### src/rtl/spin_sweep_scheduler_if.sv
// Handshake bundle between the core control/tree side and the spin sweep scheduler.
// The master drives the run controls and tree sum. The slave (the scheduler) drives the row issue and status.
interface spin_sweep_scheduler_if #(
  parameter int NUM_SPINS = 32,
  parameter int SUM_SIZE  = 12,
  parameter int ITER_W    = 16
);
  localparam int IDX_W = $clog2(NUM_SPINS);

  logic                 start;
  logic                 abort;
  logic [ITER_W-1:0]    num_sweeps;
  logic                 stop_on_stable;
  logic [NUM_SPINS-1:0] spin_init;
  logic [SUM_SIZE-1:0]  sum_in;

  logic                 row_valid;
  logic [IDX_W-1:0]     row_idx;
  logic                 current_spin;
  logic [NUM_SPINS-1:0] spins_out;
  logic                 busy;
  logic                 done;
  logic [ITER_W-1:0]    sweep_count;
  logic [IDX_W:0]       flips_last;

  modport master (
    output start, abort, num_sweeps, stop_on_stable, spin_init, sum_in,
    input  row_valid, row_idx, current_spin, spins_out, busy, done,
           sweep_count, flips_last
  );

  modport slave (
    input  start, abort, num_sweeps, stop_on_stable, spin_init, sum_in,
    output row_valid, row_idx, current_spin, spins_out, busy, done,
           sweep_count, flips_last
  );
endinterface

### src/rtl/spin_sweep_scheduler.sv
// Ising sweep sequencer: issues one row per spin to the reduce-adder tree and flips spins whose local sum is negative.
// It repeats sweeps until the programmed count is reached or a sweep produces no flips.
module spin_sweep_scheduler #(
  parameter int NUM_SPINS     = 32,
  parameter int SUM_SIZE      = 12,
  parameter int ADDER_LATENCY = 2,
  parameter int PIPELINED     = 0,
  parameter int ITER_W        = 16
) (
  input  logic                    clk,
  input  logic                    rst_n,
  spin_sweep_scheduler_if.slave   bus
);

  localparam int IDX_W = $clog2(NUM_SPINS);
  localparam int CNT_W = IDX_W + 1;
  localparam int TW    = (ADDER_LATENCY > 0) ? ADDER_LATENCY : 1;
  localparam logic [IDX_W-1:0]  LAST_ROW  = IDX_W'(NUM_SPINS - 1);
  localparam logic [ITER_W-1:0] SWEEP_MAX = '1;
  localparam logic [TW-1:0]     LAST_MASK = TW'(1) << (TW - 1);

  typedef enum logic [2:0] {
    S_IDLE,
    S_ISSUE,
    S_DRAIN,
    S_EVAL,
    S_DONE
  } state_t;

  state_t r_state;
  state_t w_next;

  logic [NUM_SPINS-1:0] r_spins;
  logic [NUM_SPINS-1:0] r_shadow;
  logic [IDX_W-1:0]     r_rowIdx;
  logic [TW-1:0]        r_tagValid;
  logic [IDX_W-1:0]     r_tagIdx [TW];
  logic [ITER_W-1:0]    r_numSweeps;
  logic                 r_stopOnStable;
  logic [ITER_W-1:0]    r_sweepCount;
  logic [CNT_W-1:0]     r_flipCnt;
  logic [CNT_W-1:0]     r_flipsLast;

  logic                 w_rowValid;
  logic                 w_pipeEmpty;
  logic                 w_drainDone;
  logic                 w_resValid;
  logic [IDX_W-1:0]     w_resIdx;
  logic                 w_flip;
  logic [ITER_W-1:0]    w_sweepNext;
  logic                 w_finish;

  // The tag at the end of the delay line marks the row whose sum is on sum_in this cycle.
  generate
    if (ADDER_LATENCY == 0) begin : g_comb_tree
      assign w_resValid  = w_rowValid;
      assign w_resIdx    = r_rowIdx;
      assign w_pipeEmpty = 1'b1;
      assign w_drainDone = 1'b1;
    end else begin : g_pipe_tree
      assign w_resValid  = r_tagValid[TW-1];
      assign w_resIdx    = r_tagIdx[TW-1];
      assign w_pipeEmpty = ~|r_tagValid;
      assign w_drainDone = ~|(r_tagValid & ~LAST_MASK);
    end
  endgenerate

  assign w_rowValid  = (r_state == S_ISSUE) && ((PIPELINED != 0) || w_pipeEmpty);
  assign w_flip      = w_resValid && bus.sum_in[SUM_SIZE-1];
  assign w_sweepNext = (r_sweepCount == SWEEP_MAX) ? r_sweepCount
                                                   : r_sweepCount + ITER_W'(1);
  assign w_finish    = (w_sweepNext == r_numSweeps) ||
                       (r_stopOnStable && (r_flipCnt == '0));

  always_ff @(posedge clk or negedge rst_n) begin
    if (!rst_n) begin
      r_state <= S_IDLE;
    end else begin
      r_state <= w_next;
    end
  end

  always_comb begin
    w_next = r_state;
    case (r_state)
      S_IDLE: begin
        if (bus.start) begin
          w_next = (bus.num_sweeps == '0) ? S_DONE : S_ISSUE;
        end
      end
      S_ISSUE: begin
        if (w_rowValid && (r_rowIdx == LAST_ROW)) begin
          w_next = (ADDER_LATENCY == 0) ? S_EVAL : S_DRAIN;
        end
      end
      S_DRAIN: begin
        if (w_drainDone) begin
          w_next = S_EVAL;
        end
      end
      S_EVAL: begin
        w_next = w_finish ? S_DONE : S_ISSUE;
      end
      S_DONE: begin
        w_next = S_IDLE;
      end
      default: begin
        w_next = S_IDLE;
      end
    endcase
    if (bus.abort) begin
      w_next = S_IDLE;
    end
  end

  // Abort drops in-flight tags and the uncommitted shadow, but keeps the committed spins.
  always_ff @(posedge clk or negedge rst_n) begin
    if (!rst_n) begin
      r_spins        <= '0;
      r_shadow       <= '0;
      r_rowIdx       <= '0;
      r_tagValid     <= '0;
      for (int i = 0; i < TW; i++) begin
        r_tagIdx[i] <= '0;
      end
      r_numSweeps    <= '0;
      r_stopOnStable <= 1'b0;
      r_sweepCount   <= '0;
      r_flipCnt      <= '0;
      r_flipsLast    <= '0;
    end else begin
      for (int i = TW - 1; i > 0; i--) begin
        r_tagValid[i] <= r_tagValid[i-1];
        r_tagIdx[i]   <= r_tagIdx[i-1];
      end
      r_tagValid[0] <= w_rowValid;
      r_tagIdx[0]   <= r_rowIdx;

      if (bus.abort) begin
        r_tagValid <= '0;
        r_shadow   <= r_spins;
        r_rowIdx   <= '0;
        r_flipCnt  <= '0;
      end else if (r_state == S_IDLE) begin
        if (bus.start) begin
          r_spins        <= bus.spin_init;
          r_shadow       <= bus.spin_init;
          r_numSweeps    <= bus.num_sweeps;
          r_stopOnStable <= bus.stop_on_stable;
          r_sweepCount   <= '0;
          r_flipsLast    <= '0;
          r_flipCnt      <= '0;
          r_rowIdx       <= '0;
        end
      end else begin
        if (w_rowValid) begin
          r_rowIdx <= (r_rowIdx == LAST_ROW) ? '0 : r_rowIdx + IDX_W'(1);
        end
        // Serial mode writes straight through so later rows see earlier flips.
        if (w_flip) begin
          r_flipCnt <= r_flipCnt + CNT_W'(1);
          if (PIPELINED != 0) begin
            r_shadow[w_resIdx] <= ~r_shadow[w_resIdx];
          end else begin
            r_spins[w_resIdx] <= ~r_spins[w_resIdx];
          end
        end
        if (r_state == S_EVAL) begin
          if (PIPELINED != 0) begin
            r_spins <= r_shadow;
          end
          r_flipsLast  <= r_flipCnt;
          r_sweepCount <= w_sweepNext;
          r_flipCnt    <= '0;
        end
      end
    end
  end

  assign bus.row_valid    = w_rowValid;
  assign bus.row_idx      = r_rowIdx;
  assign bus.current_spin = w_rowValid & r_spins[r_rowIdx];
  assign bus.spins_out    = r_spins;
  assign bus.busy         = (r_state == S_ISSUE) || (r_state == S_DRAIN) ||
                            (r_state == S_EVAL);
  assign bus.done         = (r_state == S_DONE);
  assign bus.sweep_count  = r_sweepCount;
  assign bus.flips_last   = r_flipsLast;

endmodule

### src/flat_wrapper.sv
// flat-port wrapper written by rule: the top's interface ports become plain ports
module spin_sweep_scheduler_flat 
#(
  parameter int NUM_SPINS     = 32,
  parameter int SUM_SIZE      = 12,
  parameter int ADDER_LATENCY = 2,
  parameter int PIPELINED     = 0,
  parameter int ITER_W        = 16
)
  (clk, rst_n, bus_start, bus_abort, bus_num_sweeps, bus_stop_on_stable, bus_spin_init, bus_sum_in, bus_row_valid, bus_row_idx, bus_current_spin, bus_spins_out, bus_busy, bus_done, bus_sweep_count, bus_flips_last);
  spin_sweep_scheduler_if #(.NUM_SPINS(NUM_SPINS), .SUM_SIZE(SUM_SIZE), .ITER_W(ITER_W)) bus_i ();
  input  logic clk;
  input  logic rst_n;
  input wire logic [$bits(bus_i.start)-1:0] bus_start;
  input wire logic [$bits(bus_i.abort)-1:0] bus_abort;
  input wire logic [$bits(bus_i.num_sweeps)-1:0] bus_num_sweeps;
  input wire logic [$bits(bus_i.stop_on_stable)-1:0] bus_stop_on_stable;
  input wire logic [$bits(bus_i.spin_init)-1:0] bus_spin_init;
  input wire logic [$bits(bus_i.sum_in)-1:0] bus_sum_in;
  output wire logic [$bits(bus_i.row_valid)-1:0] bus_row_valid;
  output wire logic [$bits(bus_i.row_idx)-1:0] bus_row_idx;
  output wire logic [$bits(bus_i.current_spin)-1:0] bus_current_spin;
  output wire logic [$bits(bus_i.spins_out)-1:0] bus_spins_out;
  output wire logic [$bits(bus_i.busy)-1:0] bus_busy;
  output wire logic [$bits(bus_i.done)-1:0] bus_done;
  output wire logic [$bits(bus_i.sweep_count)-1:0] bus_sweep_count;
  output wire logic [$bits(bus_i.flips_last)-1:0] bus_flips_last;
  assign bus_i.start = bus_start;
  assign bus_i.abort = bus_abort;
  assign bus_i.num_sweeps = bus_num_sweeps;
  assign bus_i.stop_on_stable = bus_stop_on_stable;
  assign bus_i.spin_init = bus_spin_init;
  assign bus_i.sum_in = bus_sum_in;
  assign bus_row_valid = bus_i.row_valid;
  assign bus_row_idx = bus_i.row_idx;
  assign bus_current_spin = bus_i.current_spin;
  assign bus_spins_out = bus_i.spins_out;
  assign bus_busy = bus_i.busy;
  assign bus_done = bus_i.done;
  assign bus_sweep_count = bus_i.sweep_count;
  assign bus_flips_last = bus_i.flips_last;
  spin_sweep_scheduler #(.NUM_SPINS(NUM_SPINS), .SUM_SIZE(SUM_SIZE), .ADDER_LATENCY(ADDER_LATENCY), .PIPELINED(PIPELINED), .ITER_W(ITER_W)) u_core (.clk(clk), .rst_n(rst_n), .bus(bus_i));
endmodule
### config.mk
export PLATFORM = asap7
export DESIGN_NAME = spin_sweep_scheduler_flat
export DESIGN_NICKNAME = d
export VERILOG_FILES = /design/src/rtl/spin_sweep_scheduler_if.sv /design/src/rtl/spin_sweep_scheduler.sv /design/src/flat_wrapper.sv
export SDC_FILE = /design/constraint.sdc
export NUM_CORES = 1
export LEC_CHECK = 0
export ABC_AREA = 1
export BUFFER_PORTS_ARGS = -buffer_cell BUFx2_ASAP7_75t_R
export CORE_MARGIN = 0.75
export CORE_UTILIZATION = 45
export CORNER = TC
export CTS_CLUSTER_DIAMETER = 8
export DETAILED_ROUTE_END_ITERATION = 6
export PLACE_DENSITY = 0.7
export SYNTH_ARGS = -nofsm -noshare
export SYNTH_HDL_FRONTEND = slang
export SYNTH_SLANG_ARGS = --single-unit
export TNS_END_PERCENT = 50
### constraint.sdc
# times in ps, capacitances in fF
create_clock -name clk -period 340 [get_ports clk]
set_input_delay 85 -clock clk [delete_from_list [all_inputs] [get_ports clk]]
set_output_delay 85 -clock clk [all_outputs]
set_load 0.5 [all_outputs]
==> metrics.md, run 1 <==
| Metric | Value |
|---|---|
| Status | `finished, violations left` |
| Failing checks | `negative setup slack` |
| Post-layout worst setup margin | `-95.8 ps` |
| Longest Clk Path Bufs | `2` |
| DP Wirelength | `about 1700 µm` |
| Top FF cell, synth | `DFFASRHQNx1` |
| Mapped Area | `96.6 µm²` |
| Hold Fails Final Rpt | `0` |
| GR Util All Layers | `between 10% and 20%` |
| Routed wl M3 | `~1100 µm` |
| DR iter-0 viols | `~170` |
| Most frequent cell after synthesis | `INVx1` |
| WP data arrival | `351 ps` |
| Synth Warn # | `1` |
| Top cells by area, synth | `DFFASRHQNx1 (38%), OAI21x1 (7.7%), NOR2x1 (7.2%)` |
| Number of synthesized register bits | `a little under 100` |
| Drt drc | `0` |
| Synth area leader | `DFFASRHQNx1` |
| Seq/Total Area, Yosys | `a little under two fifths` |
| Initial core utilization | `around 45%` |
| Max H-tree Level | `3` |
| Horiz. Die Dim | `16.2 µm` |
| Slowest cell on the critical path | `DFFASRHQNx1` |
| CP cell instances | `BUFx3, NOR2x1, AO21x1, AO221x1, OA211x2, OR3x1, AND3x1, BUFx3` |
| Routability cong. | `approximately 0.59` |
| Synth cell types | `34` |
| Fraction of registers with async set/reset | `between 90% and 100%` |
| CTS clk-pin slew, worst paths | `33 ps` |
| Yosys top cell area share | `between 30% and 40%` |
| N_diodes | `0` |
| Largest stage delay, worst path | `77 ps` |
| Min Hold Slack | `13.8 ps` |
| Placed cell areas | `about 120 µm²` |
| Crit path max-delay family | `compound AO/OA/AOI/OAI gates` |
| WL final | `about 2300 µm` |
| Die height | `about 16 µm` |
| Drt first pass iters | `4` |
| Layout area overhead | `25.2%` |
| Headroom to the max-slew limit | `about 67%` |
| Worst setup SP type | `register` |
| Later-pin clock latency in the skew report | `69 ps` |
| Vias in the first global route | `6914` |
| DR WL/cell | `2.00 µm` |
| Max Cap Violations | `0` |
| CTS tree | `done` |
| Total CTS buffers | `9` |
| Max VDD drop | `4.83 mV` |
| Port bufs | `116` |
| Num rows | `54` |
| Avg Vias per Cell | `~7` |
| WL M2 | `just under 900 µm` |
| Clock Skew | `around 6 ps` |
| CTS root buf | `BUFx4` |
| Tot Pwr | `1.86 mW` |
| Post-DRT Antenna Nets | `0` |
| Largest net degree at the start of global routing | `46` |
| Finished Layout Cells | `1134` |
| Global route overflow | `0` |
| Slew @ Worst Pin | `between 100 and 150 ps` |
| Kind of critical path | `reg -> out` |
| Crit path max fanout | `10` |
| Fmax | `around 2.3 GHz` |
| Multi-input logic area | `between 50 and 60 µm²` |
| Share of layout cells above drive strength 1 | `between 30% and 40%` |
| Final Cell Area | `around 120 µm²` |
| P_leak | `between 90 and 100 nW` |
| Setup TNS | `-283 ps` |
| Final worst-path cycle share | `128%` |
| CP endpoint kind | `output port` |
| I/O pins | `~130` |
| Layout Nets | `~1100` |
| M4 WL post-DR | `226 µm` |
| First-pass GRT wire length | `3430 µm` |
| Commonest cells post-synth | `INVx1 (111), DFFASRHQNx1 (97), NOR2x1 (80), OAI21x1 (64), AO21x1 (50)` |
| Pwr Density | `between 15000 and 20000 mW/mm²` |
| Synth Area per Inst | `approximately 0.13 µm²` |
| Most frequent CP cell | `BUFx3` |
| CP Data Required Time | `roughly 260 ps` |
| TritonCTS Sinks | `97` |
| Placed insts | `~1100` |
| Gate Count Post-Synth | `~740` |
| Buf/Inv on CP | `2` |
| Min Tclk post-route | `between 400 and 500 ps` |
| Core area | `~210 µm²` |
| Setup-failing EPs final | `19` |
| RSZ-0062 raised after global routing | `yes` |
| Fill cells | `1175` |
| Hold Crit Class | `in -> async` |
| Register Area | `36.8 µm²` |
| Die area | `261 µm²` |
| Max Slew Vio Count | `0` |
| Via count | `approximately 7800` |
-- metal layers --
metal / vias up / track usage, % / share of wire, %
M1: 2937 / - / -
M2: 4248 / 26.2 / 39
M3: 511 / 19.6 / 47
M4: 105 / 1.75 / 10
M5: 0 / 2.99 / 3.3
M6: 0 / 0 / 0
M7: - / 0 / 0
-- cells by family (layout without fill, tap and decap cells) --
| family | Yosys count | count (layout) | share of synthesized area, % |
|---|---|---|---|
| other cells | 1 | 97 | 0.0453 |
| simple gates | 248 | 248 | 24.1 |
| xor+xnor | 12 | 12 | 2.04 |
| compound gates | 233 | 233 | 27.3 |
| flops | 97 | 97 | 38.1 |
| buf+inv | 150 | 339 | 8.50 |
-- where the power goes --
part | leakage [nW] | switching (mW) | internal, mW
clock network | 2.15 | 0.130 | 0.0710
registers | 15.3 | 0.0869 | 0.423
logic | 76.6 | 0.626 | 0.523
total | 94.1 | 0.843 | 1.02
-- final cells by class --
cell class                      instances  area share [%]
Clock inverter                          6           0.506
Timing Repair Buffer                  210            14.7
Tie cell                               97            3.51
Tap cell                              108            2.60
Clock buffer                           10           0.928
Inverter                              113            4.14
Sequential cell                        97            30.4
Multi-Input combinational cell        493            43.2
-- worst register-to-register path, stage delays in order, from the launching register on --
cell	delay (ps)
DFFASRHQNx1	66
INVx1	18
NOR2x1	21
BUFx3	29
AO22x1	29
AO221x1	33
AOI22x1	18
NAND2x1	13
NOR2x1	20
NOR2x2	27
BUFx3	31
BUFx6f	20
OAI21x1	13
-- registers in the layout, indices dropped and copies added (netlist names) --
| register | count |
|---|---|
| u_core.bus.flips_last | 6 |
| u_core.bus.row_idx | 5 |
| u_core.bus.spins_out | 32 |
| u_core.bus.sweep_count | 16 |
| u_core.r_flipCnt | 6 |
| u_core.r_numSweeps | 16 |
| u_core.r_state | 3 |
| u_core.r_stopOnStable | 1 |
| u_core.r_tagIdx | 5 |
| u_core.r_tagValid | 2 |
| u_core.w_resIdx | 5 |
-- worst paths after layout --
kind,start,endpoint,slack (ps),cells after the start
worst max-delay path,u_core.bus.row_idx[0],bus_current_spin,-96,8
worst min-delay path,rst_n,u_core.bus.spins_out[20],14,1
worst max register to register,u_core.w_resIdx[0],u_core.bus.spins_out[23],-17,12
worst min register to register,u_core.r_tagIdx[8],u_core.w_resIdx[3],43,1
max in group asynchronous,rst_n,u_core.w_resIdx[1],235,2
min in group clk,bus_spin_init[12],u_core.bus.spins_out[12],30,3
-- cell usage in the layout, fill, tap and decap left out, types with 34 or more instances in the layout --
cell,count
BUFx3,82
OAI21x1,64
DFFASRHQNx1,97
AND2x2,45
BUFx2,114
INVx1,109
NAND2x1,44
NOR2x1,75
AO21x1,50
AOI21x1,34
TIEHIx1,97
-- metrics by stage --
stage	util [%]	setup WS (ps)
2_1_floorplan	-	-10.4
3_3_place_gp	54.3	-18.5
3_5_place_dp	54.3	-20.3
4_1_cts	55.3	-98.5
5_1_grt	56.7	-110
6_report	56.7	-95.8
-- repair_timing --
action	in CTS	in global routing
endpoints found under the setup margin	4	37
gates resized for setup	3	27
cloned	0	5
hold buffers	0	0
pin swaps	0	21
setup buffers	3	16
No activity file was read; power rests on OpenSTA's default activity.
==> run 2: changes to the inputs <==
--- a/config.mk
+++ b/config.mk
@@ -6,13 +6,14 @@
 export NUM_CORES = 1
 export LEC_CHECK = 0
 export ABC_AREA = 1
-export BUFFER_PORTS_ARGS = -buffer_cell BUFx2_ASAP7_75t_R
+export CORE_ASPECT_RATIO = 1.25
 export CORE_MARGIN = 0.75
 export CORE_UTILIZATION = 45
 export CORNER = TC
 export CTS_CLUSTER_DIAMETER = 8
 export DETAILED_ROUTE_END_ITERATION = 6
-export PLACE_DENSITY = 0.7
+export DONT_BUFFER_PORTS = 1
+export SKIP_LAST_GASP = 1
 export SYNTH_ARGS = -nofsm -noshare
 export SYNTH_HDL_FRONTEND = slang
 export SYNTH_SLANG_ARGS = --single-unit
==> run 2 against run 1 <==
The flow still finishes with violations (negative setup slack). Count of clock-buffer cells in the layout is 1 higher. Final cell count is 10% lower. Wire length is 3.9% higher. Worst hold slack worse by 7.1 ps. Combinational power is 10% lower. Maximum frequency is 4.0% higher. Register-to-register slack better by 17 ps. Total power is 7.0% lower. Design area is 7.6% lower. Setup slack better by 17 ps. First-iteration DRC count is 1.8% lower. Critical endpoint unchanged. Largest cell class unchanged. Highest routed layer unchanged.
==> metrics.md, run 2 (same netlist as run 1, synthesis figures left out) <==
| Metric | Value |
|---|---|
| Status | `finished, violations left` |
| Failing checks | `negative setup slack` |
| Crit path max fanout | `4` |
| Layout area overhead | `15.6%` |
| Finished Layout Cells | `1020` |
| Initial core utilization | `approximately 46%` |
| Drt drc | `0` |
| I/O pins | `128` |
| Min Hold Slack | `~6.7 ps` |
| Layout Nets | `960` |
| R2R cell count | `11` |
| WP data arrival | `about 330 ps` |
| P_leak | `a little over 80 nW` |
| Max Cap Violations | `0` |
| DR WL/cell | `2.31 µm` |
| CP Data Required Time | `255 ps` |
| Multi-input logic area | `~52 µm²` |
| Hold Crit Class | `in -> async` |
| Longest Clk Path Bufs | `2` |
| Fmax | `between 2 and 2.5 GHz` |
| Largest net degree at the start of global routing | `97` |
| WL final | `between 2000 and 2500 µm` |
| Register Area | `about 37 µm²` |
| Crit path max-delay family | `compound AO/OA/AOI/OAI gates` |
| Die height | `roughly 18 µm` |
| CTS root buf | `BUFx4` |
| Buf/Inv on CP | `1` |
| N_diodes | `0` |
| Global route overflow | `0` |
| Total CTS buffers | `9` |
| Worst setup SP type | `register` |
| Max VDD drop | `just over 6 mV` |
| Later-pin clock latency in the skew report | `between 60 and 70 ps` |
| Tot Pwr | `about 1.7 mW` |
| Post-Place Worst Slack | `-12.1 ps` |
| Final Cell Area | `around 110 µm²` |
| Core area | `212 µm²` |
| GR Util All Layers | `~11%` |
| DR iter-0 viols | `~170` |
| Num rows | `60` |
| DP Wirelength | `between 1500 and 2000 µm` |
| Drt first pass iters | `4` |
| Vias in the first global route | `a little under 7000` |
| Die area | `roughly 260 µm²` |
| CTS tree | `done` |
| Horiz. Die Dim | `about 15 µm` |
| Post-layout worst setup margin | `-79.2 ps` |
| Placed insts | `979` |
| Largest stage delay, worst path | `around 79 ps` |
| Layout Utilization | `52.8%` |
| Setup TNS | `-79.9 ps` |
| Hold Fails Final Rpt | `0` |
| Routability cong. | `just under 0.6` |
| Max H-tree Level | `3` |
| Headroom to the max-slew limit | `about a third` |
| Avg Vias per Cell | `approximately 7.1` |
| Worst reg2reg path endpoint | `u_core.bus.spins_out[17]` |
| CTS clk-pin slew, worst paths | `around 31 ps` |
| Max Slew Vio Count | `0` |
| Post-DRT Antenna Nets | `0` |
| Placed cell areas | `between 100 and 150 µm²` |
| Fill cells | `roughly 1200` |
| Slew @ Worst Pin | `~210 ps` |
| Most frequent cells in the layout | `INVx1 (108), DFFASRHQNx1 (97), TIEHIx1 (97), NOR2x1 (75), BUFx3 (68)` |
| Clock Skew | `between 5 and 6 ps` |
| CP endpoint kind | `output port` |
| Final worst-path cycle share | `123%` |
| Slowest cell on the critical path | `DFFASRHQNx1` |
| CP cell instances | `INVx2, OA21x2, OA21x2, AOI21x1, OA211x2, OA22x2, NAND2x1, AND3x1` |
| Pwr Density | `about 15000 mW/mm²` |
| Setup-failing EPs final | `5` |
| Most frequent CP cell | `OA21x2` |
| Min Tclk post-route | `~420 ps` |
| Port bufs | `0` |
| TritonCTS Sinks | `97` |
| R2R Path Start | `u_core.w_resIdx[0]` |
| RSZ-0062 raised after global routing | `yes` |
| R2R setup slack | `-0.4 ps` |
| Via count | `between 7000 and 8000` |
| Kind of critical path | `reg -> out` |
| First-pass GRT wire length | `about 3600 µm` |
| Share of layout cells above drive strength 1 | `22.8%` |
| Max reg flops | `32` |
| Commonest non-fill, non-tap cell in the layout | `INVx1` |
[run 2: cell count changes in the layout (fill, tap and decap cells not counted), moves of 2 or more]
cell and delta:
AND2x2 -2, AND2x4 +2, BUFx10 -2, BUFx2 -112, BUFx3 -14, BUFx6f +2, BUFx8 +2
[run 2: area by class of cell]
| type | instances | area share [%] |
|---|---|---|
| multi-input cells | 493 | 46.8 |
| flip-flops and latches | 97 | 32.9 |
| repair buffers | 84 | 7.40 |
| inverters | 113 | 4.49 |
| tie cells | 97 | 3.80 |
| well taps | 120 | 3.13 |
| clock buffers | 11 | 1.04 |
| clock inverters | 5 | 0.431 |
[run 2: metal layers]
metal  global-route usage, %  wire length (µm)  up-vias
M7                         0                 0        -
M4                      3.83               224       80
M1                         -                 -     2685
M5                      2.49                68        0
M6                         0                 0        0
M3                      25.2              1300      405
M2                      21.5               766     4021
[run 2: how the worst max path moves through the flow]
stage,startpoint,to,slack (ps),cells after the start
6_report,u_core.bus.row_idx[0],bus_current_spin,-79,8
3_5_place_dp,u_core.bus.sweep_count[10],u_core.r_state[2],-12,12
2_1_floorplan,u_core.bus.sweep_count[0],u_core.r_state[0],-10,14
3_3_place_gp,u_core.bus.sweep_count[10],u_core.r_state[2],-8,12
5_1_grt,u_core.bus.row_idx[0],bus_current_spin,-90,8
4_1_cts,u_core.bus.row_idx[0],bus_current_spin,-80,8
[run 2: report_power, final]
group | switching (mW) | internal [mW] | total, mW
sequential | 0.0813 | 0.423 | 0.504
combinational | 0.602 | 0.429 | 1.03
clock | 0.126 | 0.0690 | 0.195
[run 2: what timing repair did]
item                       CTS  global route
cloned                       0             2
hold endpoints to repair    96             0
hold buffers                 2             0
setup buffers                9            12
setup endpoints to repair    4            36
pin swaps                   10            23
[run 2: worst reg2reg max path, delay by kind of cell, from the launching register on]
family                 cells  stage delay (ps)
AO/OA/AOI/OAI              4              100
buffers and inverters      3               75
flip-flops                 1               67
AND/OR/NAND/NOR            4               78
==> run 3: changes to the inputs <==
==> constraint.sdc (replaced) <==
# times in ps, capacitances in fF
create_clock -name clk -period 340 [get_ports clk]
set_input_delay 51 -clock clk [delete_from_list [all_inputs] [get_ports clk]]
set_output_delay 51 -clock clk [all_outputs]
set_load 0.5 [all_outputs]
==> run 3 against run 2 <==
The run still ends with negative setup slack unresolved. Non-clock buffer count is 80 higher. Wire length is 0.85% higher. Worst hold slack worse by 5.4 ps. Die area stayed put. Critical path depth is 1 lower. Final cell count is 7.9% higher. Combinational power is 7% higher. Total power is 4.4% higher. Maximum frequency is 6.3% higher. Count of clock-buffer cells in the layout stayed put. Clock power is 3% higher. Design area is 5.6% higher.
==> metrics.md, run 3 (same netlist as run 1, synthesis figures left out) <==
| Metric | Value |
|---|---|
| DR WL/cell | `about 2.2 µm` |
| Layout Utilization | `a little under three fifths` |
| CP Data Required Time | `slightly below 300 ps` |
| Worst setup SP type | `register` |
| Post-layout worst setup margin | `-54.4 ps` |
| Headroom to the max-slew limit | `a little under two fifths` |
| Longest Clk Path Bufs | `2` |
| Drt drc | `0` |
| Slew @ Worst Pin | `200 ps` |
| DP Wirelength | `approximately 1800 µm` |
| R2R cell count | `11` |
| Fmax | `about 2.5 GHz` |
| Share of layout cells above drive strength 1 | `slightly below 30%` |
| Hold Crit Class | `in -> reg` |
| Largest net degree at the start of global routing | `~100` |
| Avg Vias per Cell | `between 6 and 7` |
| Setup-failing EPs final | `17` |
| I/O pins | `128` |
| Post-Place Worst Slack | `-12.0 ps` |
| Num rows | `60` |
| N_diodes | `0` |
| Worst reg2reg path endpoint | `u_core.bus.spins_out[17]` |
| TritonCTS Sinks | `97` |
| Via count | `between 7000 and 8000` |
| Min Tclk post-route | `between 300 and 400 ps` |
| CTS tree | `done` |
| Post-DRT Antenna Nets | `0` |
| Most frequent cells in the layout | `INVx1 (106), DFFASRHQNx1 (97), TIEHIx1 (97), BUFx2 (81), NOR2x1 (73)` |
| Die area | `about 260 µm²` |
| Final worst-path cycle share | `116%` |
| Initial core utilization | `around 46%` |
| Kind of critical path | `reg -> out` |
| Port bufs | `0` |
| Global route overflow | `0` |
| Die height | `approximately 18 µm` |
| Core area | `212 µm²` |
| Horiz. Die Dim | `about 15 µm` |
| Total CTS buffers | `9` |
| WL final | `approximately 2400 µm` |
| Hold Fails Final Rpt | `0` |
| CP endpoint kind | `output port` |
| Setup TNS | `-121 ps` |
| CTS clk-pin slew, worst paths | `~30 ps` |
| Pwr Density | `between 15000 and 20000 mW/mm²` |
| CTS root buf | `BUFx4` |
| Later-pin clock latency in the skew report | `approximately 70 ps` |
| Drt first pass iters | `4` |
| R2R setup slack | `-8 ps` |
| Layout area overhead | `22.1%` |
| R2R Path Start | `u_core.w_resIdx[0]` |
| WP data arrival | `roughly 340 ps` |
| Register Area | `roughly 37 µm²` |
| Fill cells | `1148` |
| Setup crit end | `bus_current_spin` |
| Worst Setup SP | `u_core.bus.row_idx[0]` |
| Max reg flops | `32` |
| Finished Layout Cells | `about 1100` |
| DR iter-0 viols | `239` |
| Max H-tree Level | `3` |
| Clock Skew | `between 6 and 7 ps` |
| Failing checks | `negative setup slack` |
| Routability cong. | `about 0.58` |
| Max VDD drop | `5.73 mV` |
| Crit path max fanout | `10` |
| RSZ-0062 raised after global routing | `yes` |
| Layout Nets | `between 1000 and 1500` |
| Max Cap Violations | `0` |
| Multi-input logic area | `around 52 µm²` |
| First-pass GRT wire length | `around 3700 µm` |
| Placed insts | `between 900 and 1000` |
| Commonest non-fill, non-tap cell in the layout | `INVx1` |
| Max Slew Vio Count | `0` |
| P_leak | `just under 90 nW` |
| GR Util All Layers | `around 11%` |
| Vias in the first global route | `7266` |
| Status | `finished, violations left` |
[run 3: how the worst min path moves through the flow]
| stage | from | to | slack, ps | cells after the start |
|---|---|---|---|---|
| 2_1_floorplan | rst_n | u_core.bus.flips_last[0] | 30 | 0 |
| 3_3_place_gp | rst_n | u_core.bus.spins_out[12] | 32 | 0 |
| 3_5_place_dp | rst_n | u_core.bus.spins_out[12] | 32 | 0 |
| 4_1_cts | bus_spin_init[19] | u_core.bus.spins_out[19] | 0.6 | 3 |
| 5_1_grt | bus_spin_init[19] | u_core.bus.spins_out[19] | 0.8 | 3 |
| 6_report | bus_spin_init[19] | u_core.bus.spins_out[19] | 1 | 3 |
[run 3: stage by stage]
stage          area (µm²)  total power, mW  hold WS [ps]
6_report              118             1.81          1.26
5_1_grt               118             1.88         0.802
4_1_cts               116             1.77         0.581
3_5_place_dp          106             1.49          32.3
3_3_place_gp          106             1.48          32.0
2_1_floorplan         101             1.34          29.8
[run 3: where the power goes]
group	switching (mW)	internal, mW	leakage [nW]
clock	0.124	0.0757	2.11
sequential	0.0835	0.423	15.3
combinational	0.621	0.479	71.4
total	0.829	0.977	88.8
[run 3: what timing repair did]
action / in CTS / in global routing
setup endpoints to repair: 24 / 33
hold buffers: 80 / 1
setup buffers: 12 / 13
hold endpoints to repair: 146 / 2
pin swaps: 16 / 6
gates cloned: 3 / 2
[run 3: layer usage]
metal	up-vias	global-route usage (%)	wire, µm
M7	-	0	0
M6	0	0	0
M5	0	2.87	76
M4	86	3.48	238
M3	440	26.1	1310
M2	4176	21.6	754
M1	2848	-	-
[run 3: final cells by class]
| type | count | area share [%] |
|---|---|---|
| Clock buffer | 11 | 1.08 |
| Clock inverter | 5 | 0.396 |
| Inverter | 113 | 4.28 |
| Multi-Input combinational cell | 494 | 44.5 |
| Sequential cell | 97 | 31.2 |
| Tap cell | 120 | 2.97 |
| Tie cell | 97 | 3.60 |
| Timing Repair Buffer | 164 | 12.0 |
[run 3: worst max-delay path: stages, from the launching register on]
cell	delay (ps)
DFFASRHQNx1	83
BUFx3	39
NOR2x1	17
AO21x1	25
AO221x1	28
OA211x2	35
OR3x1	29
AND3x1	19
